## config.mk

```make
export PLATFORM = ihp-sg13g2
export DESIGN_NAME = branch_resolve_stage
export DESIGN_NICKNAME = d
export VERILOG_FILES = /design/src/rtl/branch_resolve_stage.sv
export SDC_FILE = /design/constraint.sdc
export NUM_CORES = 1
export LEC_CHECK = 0
export BUFFER_PORTS_ARGS = -buffer_cell sg13g2_buf_1
export CORE_MARGIN = 22
export CORE_UTILIZATION = 55
export CTS_CLUSTER_SIZE = 5
export DETAILED_ROUTE_END_ITERATION = 8
export PLACE_DENSITY = 0.9
export SLEW_MARGIN = 20
export SYNTH_ARGS = -nofsm -noshare
export SYNTH_HDL_FRONTEND = slang
export SYNTH_SLANG_ARGS = --single-unit
```

## constraint.sdc

```tcl
create_clock -name clk -period 3.05 [get_ports clk]
set_input_delay 0.915 -clock clk [delete_from_list [all_inputs] [get_ports clk]]
set_output_delay 0.915 -clock clk [all_outputs]
set_load 0.03 [all_outputs]
```

## src/rtl/branch_resolve_stage.sv

```systemverilog
// branch_resolve_stage
//   Execute-stage branch resolution. Consumes the NZCV flags of the
//   rs1 - rs2 subtraction and evaluates the RV32I/RV64I branch condition.
//   It computes the target and fall-through PCs and flags mispredictions,
//   then registers the outcome into a one-entry valid/ready pipeline
//   register with flush.
//
// Parameters
//   XLEN            datapath / PC width
//
// Ports
//   clk, rst_n      clock, asynchronous active-low reset
//   in_valid/ready  upstream handshake (in_ready = !out_valid | out_ready)
//   in_is_branch    1 = conditional branch, 0 = pass-through
//   in_funct3       branch funct3
//   in_n/z/c/v      adder flags from the subtraction
//   in_pc, in_imm   branch PC and sign-extended B-immediate
//   in_pred_taken   fetch-stage prediction
//   flush           kills the held entry and any same-cycle load
//   out_valid/ready downstream handshake
//   out_taken       resolved direction
//   out_target      in_pc + in_imm
//   out_illegal     funct3 010/011 on a branch
//   out_misaligned  taken with target[1:0] != 0
//   redirect_valid  one-cycle mispredict pulse, the cycle after load
//   redirect_pc     correct next PC
//
// Optional build macro
//   BRANCH_STATS_EN adds 32-bit counters stat_branches, stat_taken and
//                   stat_mispredict for legal, non-flushed branch loads.

module branch_resolve_stage #(
    parameter int XLEN = 32
) (
    input  logic            clk,
    input  logic            rst_n,
    input  logic            in_valid,
    output logic            in_ready,
    input  logic            in_is_branch,
    input  logic [2:0]      in_funct3,
    input  logic            in_n,
    input  logic            in_z,
    input  logic            in_c,
    input  logic            in_v,
    input  logic [XLEN-1:0] in_pc,
    input  logic [XLEN-1:0] in_imm,
    input  logic            in_pred_taken,
    input  logic            flush,
    output logic            out_valid,
    input  logic            out_ready,
    output logic            out_taken,
    output logic [XLEN-1:0] out_target,
    output logic            out_illegal,
    output logic            out_misaligned,
    output logic            redirect_valid,
    output logic [XLEN-1:0] redirect_pc
`ifdef BRANCH_STATS_EN
    ,
    output logic [31:0]     stat_branches,
    output logic [31:0]     stat_taken,
    output logic [31:0]     stat_mispredict
`endif
);

    logic            valid_q, valid_d;
    logic            taken_q;
    logic            illegal_q;
    logic            misaligned_q;
    logic            redirect_valid_q, redirect_valid_d;
    logic [XLEN-1:0] target_q;
    logic [XLEN-1:0] redirect_pc_q;

    logic            cond_true;
    logic            f3_illegal;
    logic            taken;
    logic            illegal;
    logic            misaligned;
    logic            mispredict;
    logic            load;
    logic [XLEN-1:0] target;
    logic [XLEN-1:0] fallthrough;

    // Flags come from rs1 - rs2: c=1 means no borrow, so rs1 >=u rs2.
    always_comb begin
        cond_true  = 1'b0;
        f3_illegal = 1'b0;
        unique case (in_funct3)
            3'b000:         cond_true  = in_z;
            3'b001:         cond_true  = ~in_z;
            3'b100:         cond_true  = in_n ^ in_v;
            3'b101:         cond_true  = ~(in_n ^ in_v);
            3'b110:         cond_true  = ~in_c;
            3'b111:         cond_true  = in_c;
            3'b010, 3'b011: f3_illegal = 1'b1;
            default:        cond_true  = 1'b0;
        endcase
    end

    assign taken       = in_is_branch & cond_true;
    assign illegal     = in_is_branch & f3_illegal;
    assign target      = in_pc + in_imm;
    assign fallthrough = in_pc + XLEN'(4);
    assign misaligned  = taken & (target[1:0] != 2'b00);
    // A misaligned target traps downstream, so it never redirects fetch.
    assign mispredict  = in_is_branch & ~illegal & ~misaligned
                       & (taken != in_pred_taken);

    assign in_ready = ~valid_q | out_ready;
    assign load     = in_valid & in_ready & ~flush;

    always_comb begin
        valid_d = valid_q;
        if (flush)
            valid_d = 1'b0;
        else if (load)
            valid_d = 1'b1;
        else if (out_ready)
            valid_d = 1'b0;
    end

    // Only a fresh load can raise the pulse, so a stalled entry never repeats it.
    assign redirect_valid_d = load & mispredict;

    always_ff @(posedge clk or negedge rst_n) begin
        if (!rst_n) begin
            valid_q          <= 1'b0;
            redirect_valid_q <= 1'b0;
            taken_q          <= 1'b0;
            illegal_q        <= 1'b0;
            misaligned_q     <= 1'b0;
            target_q         <= '0;
            redirect_pc_q    <= '0;
        end else begin
            valid_q          <= valid_d;
            redirect_valid_q <= redirect_valid_d;
            if (load) begin
                taken_q       <= taken;
                illegal_q     <= illegal;
                misaligned_q  <= misaligned;
                target_q      <= target;
                redirect_pc_q <= taken ? target : fallthrough;
            end
        end
    end

    assign out_valid      = valid_q;
    assign out_taken      = taken_q;
    assign out_illegal    = illegal_q;
    assign out_misaligned = misaligned_q;
    assign out_target     = target_q;
    assign redirect_valid = redirect_valid_q;
    assign redirect_pc    = redirect_pc_q;

`ifdef BRANCH_STATS_EN
    logic        stat_load;
    logic [31:0] stat_branches_q, stat_taken_q, stat_mispredict_q;

    assign stat_load = load & in_is_branch & ~illegal;

    always_ff @(posedge clk or negedge rst_n) begin
        if (!rst_n) begin
            stat_branches_q   <= '0;
            stat_taken_q      <= '0;
            stat_mispredict_q <= '0;
        end else if (stat_load) begin
            stat_branches_q <= stat_branches_q + 32'd1;
            if (taken)
                stat_taken_q <= stat_taken_q + 32'd1;
            if (mispredict)
                stat_mispredict_q <= stat_mispredict_q + 32'd1;
        end
    end

    assign stat_branches   = stat_branches_q;
    assign stat_taken      = stat_taken_q;
    assign stat_mispredict = stat_mispredict_q;
`endif

endmodule

```

======== Yosys cells after proc, flatten, opt, wreduce, memory -nomap -nowiden ========
Index checks and enable logic that the tools add are counted.
cells by class
  $add $sub $neg .......................... 2
  equal/unequal tests ..................... 8
  reduce and logical (&&, ||, !) cells .... 4
  bitwise gates (word level) .............. 18
  mux-type cells .......................... 6
operators by type and width
  cell                                                                    count
  32-bit by 3-bit adder with 32-bit output (second input constant)        1
  32-bit adder                                                            1
  32-bit 2-to-1 mux                                                       1
  3-bit equality test (second input constant)                             4
  1-bit AND                                                               9
  1-bit NOT                                                               7
  3-bit by 2-bit equality test with 1-bit output (second input constant)  2
  1-bit case mux with 6 select lines                                      1
  1-bit 2-to-1 mux                                                        4
  3-bit by 1-bit equality test with 1-bit output (second input constant)  1
  3-bit zero test                                                         1
  3-bit nonzero test                                                      1
  2-bit nonzero test                                                      1
  2-bit OR reduction                                                      1
  1-bit != test                                                           1
  1-bit OR                                                                1
  1-bit bitwise XOR                                                       1
word-level totals
  register bits ........................... 69
  input bits .............................. 78
  logic and storage cells ................. 45

======== Logic depth before layout (Yosys ltp) ========
Gate-level depths: netlist (run 1).
  depth in word-level cells ............... 9
  gate-level depth with buffers ........... 14
  depth with buffers taken out ............ 11

======== Least setup slack after synthesis (run 1) ========
Ideal clock, no wire load.
  kind .................................... in2reg
  start point ............................. input in_pc[2]
  end point ............................... register redirect_pc_q[29], in the netlist redirect_pc[29]
  cell stages on the path ................. 13
  required time ........................... 2.922 ns
  data arrival time ....................... 2.564 ns
  setup slack ............................. 0.358 ns
  path through ............................ buf_8 -> and4_2 -> nand4_1 -> nor2_2 -> and4_1 -> buf_8 -> nand4_1 -> nor3_2 -> and2_2 -> and2_2 -> a221oi_1 -> xor2_1 -> o21ai_1
between the ends
  longest elaborated chain between the ends .. 2
RTL lines
  what                                                                             RTL line  RTL
  from (decl)                                                                      45        input logic [XLEN-1:0] in_pc,
  32-bit by 3-bit adder with 32-bit output / 32-bit adder (equally long branches)  102, 101
  32-bit 2-to-1 mux (*)                                                            141       redirect_pc_q <= taken ? target : fallthrough;
  to (signal assigned)                                                             141
  to (decl)                                                                        71        logic [XLEN-1:0] redirect_pc_q;
Mark *: on every way between the ends. The rest lies on a longest branch, timed or not.
A chain may end at the register's enable or synchronous reset.

======== Worst setup path after layout (run 1) ========
  start point ............................. input in_pc[0]
  end point ............................... register redirect_pc_q[22], in the netlist redirect_pc[22]
Same word-level chain as after synthesis.

==> flow_metrics.env, run 1 <==
export IMPL_initial_utilization_pct=55.9
export IMPL_cap_viol_max_count=0
export IMPL_fin_cells=881
export IMPL_hold_viol_final=0
export IMPL_synth_seq_cells=69
export IMPL_wl_metal4_um=934
export IMPL_wl_metal3_mm=9.67
export IMPL_postCtsSetupBuffers=0
export IMPL_rsz0062_at_grt="no"
export IMPL_drv_fanout=1
export IMPL_fin_nets=950
export IMPL_taps=0
export IMPL_drtAntennaViolNets=0
export IMPL_fin_ws_ns=0.290
export IMPL_die_width_um=178
export IMPL_postPlaceCellArea_sq_um=10800
export IMPL_wl_per_cell_um=25.3
export IMPL_numPortBuffers=147
export IMPL_final_area_sq_um=11200
export IMPL_path_clk_slew_ns=0.03
export IMPL_syn_inst=705
export IMPL_fin_tns_setup_ns=0
export IMPL_grt_pass1_wl_mm=34.5
export IMPL_cts_resized=0
export IMPL_worstHoldPathCells=2
export IMPL_hold_buffers=0
export IMPL_grt_ovfl_total=0
export IMPL_routed_via_density=6.15
export IMPL_ir_worst_vdd_mv=4.58
export IMPL_wl_metal2_mm=11.6
export IMPL_outcome="complete, but fails checks"
export IMPL_syn_area_per_cell_sq_um=14.1
export IMPL_crit_path_cell_trace="buf_1 > a22oi_1 > or3_1 > a221oi_1 > or3_1 > a221oi_1 > o21ai_1 > a221oi_1 > or3_1 > a221oi_1 > o21ai_1 > a21o_1"
export IMPL_grt_max_degree=17
export IMPL_hold_class="register to register"
export IMPL_areaGrowthSynthToFinish_pct=13.2
export IMPL_worst_path_stages=12
export IMPL_r2r_start="out_valid$_DFFE_PN0P_"
export IMPL_cts_root_buf="buf_4"
export IMPL_cts_tree="done"
export IMPL_critPathTopFamily="compound AO/OA/AOI/OAI gates"
export IMPL_violations="fanout limit"
export IMPL_die_y_um=178
export IMPL_ys_warn_count=1
export IMPL_path_max_fanout=4
export IMPL_drtIter0Drc=342
export IMPL_die_area_sq_um=31800
export IMPL_hpwl_mm=18.3
export IMPL_pre_cts_ws_ns=0.00706
export IMPL_cpMaxStageDelayCell="a221oi_1"
export IMPL_start_kind="primary input"
export IMPL_finalCritPeriodShare_pct=90.5
export IMPL_r2r_cells=7
export IMPL_yosysSeqAreaShare_pct=34.1
export IMPL_slew_limit_headroom_pct=83.9
export IMPL_min_delay_start="redirect_pc[3]$_DFFE_PN0P_"
export IMPL_rows=35
export IMPL_grt_usage_pct=9.51
export IMPL_r2r_setup_slack_ns=1.74
export IMPL_dp_cells=853
export IMPL_setup_violations_final=0
export IMPL_max_freq_ghz=0.362
export IMPL_r2r_end="redirect_pc[11]$_DFFE_PN0P_"
export IMPL_critical_path_arrival_ns=2.98
export IMPL_clock_latency_ns=0.34
export IMPL_via_count=5421
export IMPL_yosys_area_top_type="dfrbpq_1"
export IMPL_synth_fp_nets=783
export IMPL_ioPinCount=148
export IMPL_required_ns=3.27
export IMPL_layout_common_cells="213 x buf_1, 91 x o21ai_1, 75 x nand2_1"
export IMPL_min_to="redirect_pc[3]$_DFFE_PN0P_"
export IMPL_dr_max_layer_used="Metal5"
export IMPL_synth_top_cell_area_share_pct=34.1
export IMPL_place_congestion=0.547
export IMPL_grt_pass1_vias=5330
export IMPL_drive_above_1_share_pct=2.50
export IMPL_cts_buffer_depth=2
export IMPL_worstMarginPinSlew_ns=0.403
export IMPL_antenna_found_initial=0
export IMPL_wl_mm=22.3
export IMPL_max_stage_delay_ns=0.38
export IMPL_synth_cell_types=33
export IMPL_final_min_clock_period_ns=2.76
export IMPL_netlist_area_sq_um=9910
export IMPL_cp_common_cell="a221oi_1"
export IMPL_setup_worst_path_class="primary input to register"
export IMPL_core_area_sq_um=17700
export IMPL_crit_start="in_pc[0]"
export IMPL_fin_skew_ns=0.00510
export IMPL_p_per_area_nw_per_um2=265
export IMPL_final_max_slew_violation_count=0
export IMPL_leakagePower_uw=0.458
export IMPL_final_common_cell="buf_1"
export IMPL_synth_area_leaders="dfrbpq_1 34%, xnor2_1 8.8%, o21ai_1 8.3%"
export IMPL_n_antenna_cell=0
export IMPL_drt_first_pass_iters=5
export IMPL_path_buf_inv=1
export IMPL_cts_max_level=4
export IMPL_drc_errors=0
export IMPL_cp_end_kind="register"
export IMPL_postLayoutCoreUtil_pct=63.3
export IMPL_cts_buffers=17
export IMPL_numClockSinks=69
-- flip-flops by register name, indices dropped and copies added (netlist names) --
name            flops
out_valid           1
redirect_pc        32
out_illegal         1
out_misaligned      1
out_target         32
out_taken           1
redirect_valid      1
-- tightest hold or removal path: stages, from the launching register on --
cell and delay, ns:
dfrbpq_1 0.17, nand2_1 0.03, o21ai_1 0.04
-- per-layer routing --
layer	track usage, %	up-vias
Metal4	0	2
Metal5	0	-
Metal1	-	2803
Metal2	24.6	2441
Metal3	14.6	175
-- metrics by stage --
stage	power (uW)	hold slack, ns
final	2970	0.278
after global routing	3100	0.294
after CTS	2990	0.283
after detailed placement	2310	0.274
after global placement	2290	0.269
after floorplan	2060	0.353
-- final cells by class --
cell class | count | area, sq um
clock buffers | 17 | 392
clock inverters | 11 | 59.9
fillers | 977 | 6510
inverters | 24 | 131
multi-input cells | 547 | 5700
flip-flops and latches | 69 | 3380
repair buffers | 213 | 1550
-- cells in the mapped netlist --
| master | count |
|---|---|
| and4_1 | 7 |
| mux2_1 | 11 |
| a22oi_1 | 12 |
| nor2_1 | 58 |
| nand3_1 | 14 |
| buf_2 | 7 |
| nor3_2 | 1 |
| a21o_1 | 12 |
| buf_1 | 44 |
| and2_1 | 16 |
| nand4_1 | 14 |
| nor2b_1 | 4 |
| or3_1 | 5 |
| o21ai_1 | 91 |
| nor4_1 | 3 |
| and2_2 | 2 |
| inv_1 | 24 |
| a221oi_1 | 13 |
| or4_1 | 5 |
| and3_1 | 13 |
| a21oi_1 | 41 |
| buf_4 | 2 |
| nand2b_1 | 11 |
| or2_1 | 9 |
| nor2_2 | 1 |
| nand2_1 | 75 |
| xor2_1 | 38 |
| nand3b_1 | 8 |
| xnor2_1 | 60 |
| buf_8 | 12 |
| nor3_1 | 22 |
| and4_2 | 1 |
| dfrbpq_1 | 69 |
-- cell families (layout without fill, tap and decap cells) --
kind of cell / Yosys count / count (layout) / share of synthesized area, %
xor gates and xnor gates: 98 / 98 / 14.4
DFF: 69 / 69 / 34.1
buffers and inverters: 89 / 265 / 8.33
muxes: 11 / 11 / 2.01
and+or+nand+nor: 269 / 269 / 24.3
AOI/OAI and AO/OA: 169 / 169 / 16.8
-- report_power, final --
group / switching, uW / internal (uW)
clock: 274 / 406
combinational: 513 / 258
sequential: 58.4 / 1460
-- worst max-delay path by stage --
stage | end | slack, ns
2_1_floorplan | redirect_pc[29]$_DFFE_PN0P_ | 0.36
3_3_place_gp | redirect_pc[22]$_DFFE_PN0P_ | 0.09
3_5_place_dp | redirect_pc[22]$_DFFE_PN0P_ | 0.007
4_1_cts | redirect_pc[22]$_DFFE_PN0P_ | 0.35
5_1_grt | redirect_pc[22]$_DFFE_PN0P_ | 0.11
6_report | redirect_pc[22]$_DFFE_PN0P_ | 0.29
(Power assumes the default switching activity.)
==> run 2, diff against run 1 <==
--- a/config.mk
+++ b/config.mk
@@ -7,10 +7,11 @@
 export LEC_CHECK = 0
 export BUFFER_PORTS_ARGS = -buffer_cell sg13g2_buf_1
 export CORE_MARGIN = 22
-export CORE_UTILIZATION = 55
+export CORE_UTILIZATION = 51
 export CTS_CLUSTER_SIZE = 5
 export DETAILED_ROUTE_END_ITERATION = 8
-export PLACE_DENSITY = 0.9
+export PLACE_DENSITY = 0.87
+export RECOVER_POWER = 50
 export SLEW_MARGIN = 20
 export SYNTH_ARGS = -nofsm -noshare
 export SYNTH_HDL_FRONTEND = slang
==> constraint.sdc (replaced) <==
create_clock -name clk -period 2.37 [get_ports clk]
set_input_delay 0.711 -clock clk [delete_from_list [all_inputs] [get_ports clk]]
set_output_delay 0.711 -clock clk [all_outputs]
set_load 0.03 [all_outputs]
==> run 2 against run 1 <==
  * Largest cell class unchanged
  * Via count rose by 9.7%
  * Total power rose by 52%
  * Die area rose by 5.9%
  * The flow finishes with violations (fanout limit, setup timing)
  * Non-clock buffer count rose by 125
  * Global-route usage barely moved
  * Critical endpoint is now redirect_pc[21]$_DFFE_PN0P_
  * Count of clock-buffer cells in the layout did not move
  * Hold slack improved by 0.0017 ns
  * Sequential power rose by 29%
  * Flip-flop and latch count did not move
==> flow_metrics.env, run 2 (same netlist as run 1, synthesis figures left out) <==
export IMPL_cts_root_buf="buf_8"
export IMPL_top_usage_layer="Metal2"
export IMPL_path_max_fanout=3
export IMPL_via_count=5947
export IMPL_taps=0
export IMPL_drtAntennaViolNets=0
export IMPL_final_max_slew_violation_count=0
export IMPL_max_freq_ghz=0.420
export IMPL_drv_fanout=1
export IMPL_dp_cells=965
export IMPL_final_common_cell="buf_1"
export IMPL_antenna_found_initial=0
export IMPL_hpwl_mm=19.8
export IMPL_start_kind="primary input"
export IMPL_final_min_clock_period_ns=2.38
export IMPL_n_antenna_cell=0
export IMPL_wl_per_cell_um=24.4
export IMPL_areaGrowthSynthToFinish_pct=29.0
export IMPL_use_metal2_pct=24.7
export IMPL_hold_buffers=0
export IMPL_clock_latency_ns=0.29
export IMPL_drtIter0Drc=445
export IMPL_cp_end_kind="register"
export IMPL_initial_utilization_pct=52.3
export IMPL_cpMaxStageDelayCell="or3_1"
export IMPL_cts_buffers=17
export IMPL_ir_worst_vdd_mv=3.74
export IMPL_drt_first_pass_iters=4
export IMPL_violations="fanout limit, setup timing"
export IMPL_routed_via_density=5.91
export IMPL_required_ns=2.54
export IMPL_wl_mm=24.6
export IMPL_gr_usage_metal4_pct=0.295
export IMPL_grt_max_degree=17
export IMPL_leakagePower_uw=0.470
export IMPL_layout_common_cells="312 x buf_1, 91 x o21ai_1, 75 x nand2_1"
export IMPL_max_stage_delay_ns=0.20
export IMPL_rows=36
export IMPL_grt_pass1_vias=5702
export IMPL_ioPinCount=148
export IMPL_p_per_area_nw_per_um2=352
export IMPL_die_y_um=183
export IMPL_hold_viol_final=0
export IMPL_fin_nets=1075
export IMPL_cts_tree="done"
export IMPL_grt_ovfl_total=0
export IMPL_grt_usage_pct=9.54
export IMPL_pre_cts_ws_ns=-0.327
export IMPL_metal3_usage_pct=14.4
export IMPL_fin_tns_setup_ns=-0.0118
export IMPL_setup_violations_final=1
export IMPL_place_congestion=0.562
export IMPL_fin_skew_ns=0.00531
export IMPL_cts_buffer_depth=2
export IMPL_die_width_um=183
export IMPL_cts_max_level=4
export IMPL_grt_pass1_wl_mm=36.9
export IMPL_outcome="complete, but fails checks"
export IMPL_critical_path_arrival_ns=2.55
export IMPL_drive_above_1_share_pct=5.17
export IMPL_worstMarginPinSlew_ns=0.330
export IMPL_fin_ws_ns=-0.0118
export IMPL_cap_viol_max_count=0
export IMPL_crit_path_cell_trace="buf_1 > a22oi_1 > or3_1 > a221oi_1 > buf_2 > or3_1 > a221oi_1 > o21ai_1 > a221oi_1 > or3_1 > buf_2 > xnor2_1 > or4_1 > nand3_1"
export IMPL_numPortBuffers=147
export IMPL_numClockSinks=69
export IMPL_finalCritPeriodShare_pct=100
export IMPL_die_area_sq_um=33600
export IMPL_core_area_sq_um=18900
export IMPL_hold_class="register to register"
export IMPL_path_clk_slew_ns=0.03
export IMPL_setup_worst_path_class="primary input to register"
export IMPL_slew_limit_headroom_pct=86.9
export IMPL_fin_cells=1006
export IMPL_rsz0062_at_grt="yes"
export IMPL_drc_errors=0
run 2: final timing paths:
kind	start	slack [ns]	cells past startpoint	to
min reg2reg	out_target[30]$_DFFE_PN0P_	0.28	2	out_target[30]$_DFFE_PN0P_
min	out_target[30]$_DFFE_PN0P_	0.28	2	out_target[30]$_DFFE_PN0P_
min in group asynchronous	rst_n	0.87	2	out_target[10]$_DFFE_PN0P_
max	in_pc[0]	-0.01	14	redirect_pc[21]$_DFFE_PN0P_
max reg2reg	out_valid$_DFFE_PN0P_	1.15	5	redirect_valid$_DFF_PN0_
max in group asynchronous	rst_n	1.17	3	redirect_pc[27]$_DFFE_PN0P_
run 2: stage by stage:
| step | cell area, sq um | total power, uW | util [%] | hold WS (ns) |
|---|---|---|---|---|
| 3_3_place_gp | 11600 | 3000 | 61.3 | 0.269 |
| 3_5_place_dp | 11600 | 3030 | 61.3 | 0.274 |
| 2_1_floorplan | 10000 | 2660 | - | 0.353 |
| 5_1_grt | 12800 | 4680 | 67.5 | 0.294 |
| 4_1_cts | 12400 | 4500 | 65.6 | 0.282 |
| 6_report | 12800 | 4510 | 67.5 | 0.279 |
run 2: per-layer routing:
| layer | part of all wire [%] | wire length, um | vias up |
|---|---|---|---|
| Metal3 | 42 | 10300 | 222 |
| Metal4 | 5.5 | 1340 | 0 |
| Metal2 | 53 | 12900 | 2673 |
| Metal5 | 0 | 0 | - |
| Metal1 | - | - | 3052 |
run 2: repair_timing:
action | 4_1_cts | 5_1_grt
setup endpoints to repair | 2 | 20
gates resized for setup | 0 | 33
setup buffers | 1 | 16
gates cloned | 0 | 0
pin swaps | 1 | 28
run 2: worst max-delay path: cells and delay by family:
family	cells	cell delay [ns]
AO/OA/AOI/OAI	5	0.66
AND/OR/NAND/NOR	5	0.74
buffers and inverters	3	0.32
XOR/XNOR	1	0.11
run 2: report_power, final:
| group | internal [uW] | switching (uW) |
|---|---|---|
| logic | 395 | 696 |
| clock network | 1020 | 431 |
| registers | 1880 | 77.2 |
run 2: layout make-up:
type / count / area (sq um)
sequential: 69 / 3380
inverter: 24 / 131
timing repair buffer: 338 / 2740
clock inverter: 11 / 59.9
clock buffer: 17 / 749
multi-input combinational: 547 / 5720
fill: 946 / 6160
==> run 3, diff against run 2 <==
--- a/config.mk
+++ b/config.mk
@@ -6,6 +6,7 @@
 export NUM_CORES = 1
 export LEC_CHECK = 0
 export BUFFER_PORTS_ARGS = -buffer_cell sg13g2_buf_1
+export CORE_ASPECT_RATIO = 0.75
 export CORE_MARGIN = 22
 export CORE_UTILIZATION = 51
 export CTS_CLUSTER_SIZE = 5
==> run 3 against run 2 <==
  * The run still ends with fanout limit, setup timing unresolved
  * Total power about the same
  * First-iteration DRC count decreased by 26%
  * Cell count increased by 0.70%
  * Setup slack got worse by 0.0051 ns
  * Sequential power about the same
  * Count of clock-buffer cells in the layout unchanged
  * Critical path depth increased by 1
  * Core utilization increased by 0.54 points
  * Clock power about the same
  * Clock skew decreased by 0.0014 ns
  * Sequential share of layout area decreased by 0.071 points
==> flow_metrics.env, run 3 (same netlist as run 1, synthesis figures left out) <==
export IMPL_outcome="complete, but fails checks"
export IMPL_violations="fanout limit, setup timing"
export IMPL_p_per_area_nw_per_um2=352
export IMPL_n_antenna_cell=0
export IMPL_crit_start="in_pc[3]"
export IMPL_r2r_setup_slack_ns=1.08
export IMPL_slew_limit_headroom_pct=87.0
export IMPL_dr_max_layer_used="Metal5"
export IMPL_antenna_found_initial=0
export IMPL_initial_utilization_pct=52.6
export IMPL_cap_viol_max_count=0
export IMPL_numPortBuffers=147
export IMPL_endpoint="redirect_pc[21]$_DFFE_PN0P_"
export IMPL_final_min_clock_period_ns=2.39
export IMPL_dp_cells=976
export IMPL_setup_violations_final=1
export IMPL_drive_above_1_share_pct=5.33
export IMPL_finalCritPeriodShare_pct=101
export IMPL_rsz0062_at_grt="yes"
export IMPL_setup_worst_path_class="primary input to register"
export IMPL_start_kind="primary input"
export IMPL_path_max_fanout=4
export IMPL_hold_class="register to register"
export IMPL_wl_metal4_um=833
export IMPL_grt_pass1_wl_mm=37.6
export IMPL_ioPinCount=148
export IMPL_fin_nets=1082
export IMPL_fin_ws_ns=-0.0168
export IMPL_wl_metal2_mm=12.0
export IMPL_place_congestion=0.558
export IMPL_die_y_um=165
export IMPL_r2r_start="out_valid$_DFFE_PN0P_"
export IMPL_layout_common_cells="316 x buf_1, 91 x o21ai_1, 75 x nand2_1"
export IMPL_routed_via_density=5.80
export IMPL_fin_skew_ns=0.00391
export IMPL_drv_fanout=1
export IMPL_max_freq_ghz=0.419
export IMPL_clock_latency_ns=0.29
export IMPL_cts_buffers=17
export IMPL_final_area_sq_um=12800
export IMPL_path_clk_slew_ns=0.03
export IMPL_cp_end_kind="register"
export IMPL_die_width_um=205
export IMPL_cts_max_level=4
export IMPL_min_delay_start="redirect_pc[10]$_DFFE_PN0P_"
export IMPL_cts_tree="done"
export IMPL_die_area_sq_um=33800
export IMPL_crit_path_cell_trace="buf_16 > buf_1 > nor3_1 > nand2b_1 > a221oi_1 > buf_2 > or3_1 > a221oi_1 > o21ai_1 > a221oi_1 > or3_1 > buf_2 > xnor2_1 > or4_1 > nand3_1"
export IMPL_final_max_slew_violation_count=0
export IMPL_grt_pass1_vias=5964
export IMPL_drc_errors=0
export IMPL_final_common_cell="buf_1"
export IMPL_grt_max_degree=17
export IMPL_wl_per_cell_um=24.1
export IMPL_taps=0
export IMPL_wl_metal3_mm=11.6
export IMPL_drtAntennaViolNets=0
export IMPL_hold_viol_final=0
export IMPL_cp_common_cell="a221oi_1"
export IMPL_cpMaxStageDelayCell="or3_1"
export IMPL_critical_path_arrival_ns=2.56
export IMPL_drt_first_pass_iters=5
export IMPL_areaGrowthSynthToFinish_pct=29.4
export IMPL_fin_cells=1013
export IMPL_r2r_cells=7
export IMPL_postPlaceCellArea_sq_um=11700
export IMPL_cts_buffer_depth=2
export IMPL_wl_mm=24.5
export IMPL_worstHoldPathCells=2
export IMPL_core_area_sq_um=18800
export IMPL_grt_ovfl_total=0
export IMPL_required_ns=2.54
export IMPL_max_stage_delay_ns=0.19
export IMPL_rows=31
export IMPL_numClockSinks=69
export IMPL_drtIter0Drc=331
export IMPL_fin_tns_setup_ns=-0.0168
export IMPL_worstMarginPinSlew_ns=0.326
export IMPL_hpwl_mm=19.9
export IMPL_grt_usage_pct=9.58
export IMPL_leakagePower_uw=0.465
export IMPL_ir_worst_vdd_mv=11.1
export IMPL_hold_buffers=0
export IMPL_r2r_end="out_target[9]$_DFFE_PN0P_"
export IMPL_via_count=5878
export IMPL_cts_root_buf="buf_8"
==> run 3: worst min path at each step <==
stage                                             end  slack [ns]
after global routing      redirect_pc[11]$_DFFE_PN0P_        0.29
after floorplan               out_illegal$_DFFE_PN0P_        0.35
after detailed placement  redirect_pc[11]$_DFFE_PN0P_        0.27
after global placement     out_target[28]$_DFFE_PN0P_        0.27
after CTS                 redirect_pc[11]$_DFFE_PN0P_        0.28
final                     redirect_pc[10]$_DFFE_PN0P_        0.28
==> run 3: per-layer routing <==
layer   GRT usage [%]  vias up
Metal5              0        -
Metal2           22.8     2641
Metal4          0.108        2
Metal1              -     3069
Metal3           16.2      166
==> run 3: power breakdown <==
| part | total (uW) | switching [uW] | internal (uW) |
|---|---|---|---|
| registers | 1960 | 80.0 | 1880 |
| clock network | 1450 | 426 | 1020 |
| logic | 1090 | 694 | 400 |
| total | 4510 | 1200 | 3310 |
==> run 3: final cells by class <==
class | count | area, sq um
Fill cell | 915 | 6030
Sequential cell | 69 | 3380
Clock inverter | 11 | 59.9
Clock buffer | 17 | 749
Multi-Input combinational cell | 547 | 5720
Inverter | 24 | 131
Timing Repair Buffer | 345 | 2780
==> run 3: repair_timing <==
action / in CTS / in global routing
endpoints found under the hold margin: 0 / 0
pin swaps: 1 / 34
setup buffers: 1 / 8
cloned: 0 / 0
gates resized for setup: 0 / 28
endpoints found under the setup margin: 4 / 20
==> run 3: worst max-delay path: cells and delay by family <==
kind / cells / cell delay (ns)
xor gates and xnor gates: 1 / 0.10
buffers and inverters: 4 / 0.36
and+or+nand+nor: 6 / 0.81
AOI/OAI and AO/OA: 4 / 0.57
==> run 3: per-stage QoR <==
step | hold slack, ns | power, uW | util (%) | worst slack (ns)
after global placement | 0.270 | 3010 | 62.2 | -0.279
after floorplan | 0.353 | 2660 | - | -0.0316
after CTS | 0.281 | 4500 | 66.6 | 0.00587
final | 0.277 | 4510 | 68.0 | -0.0168
after detailed placement | 0.274 | 3040 | 62.2 | -0.375
after global routing | 0.289 | 4680 | 68.0 | -0.158
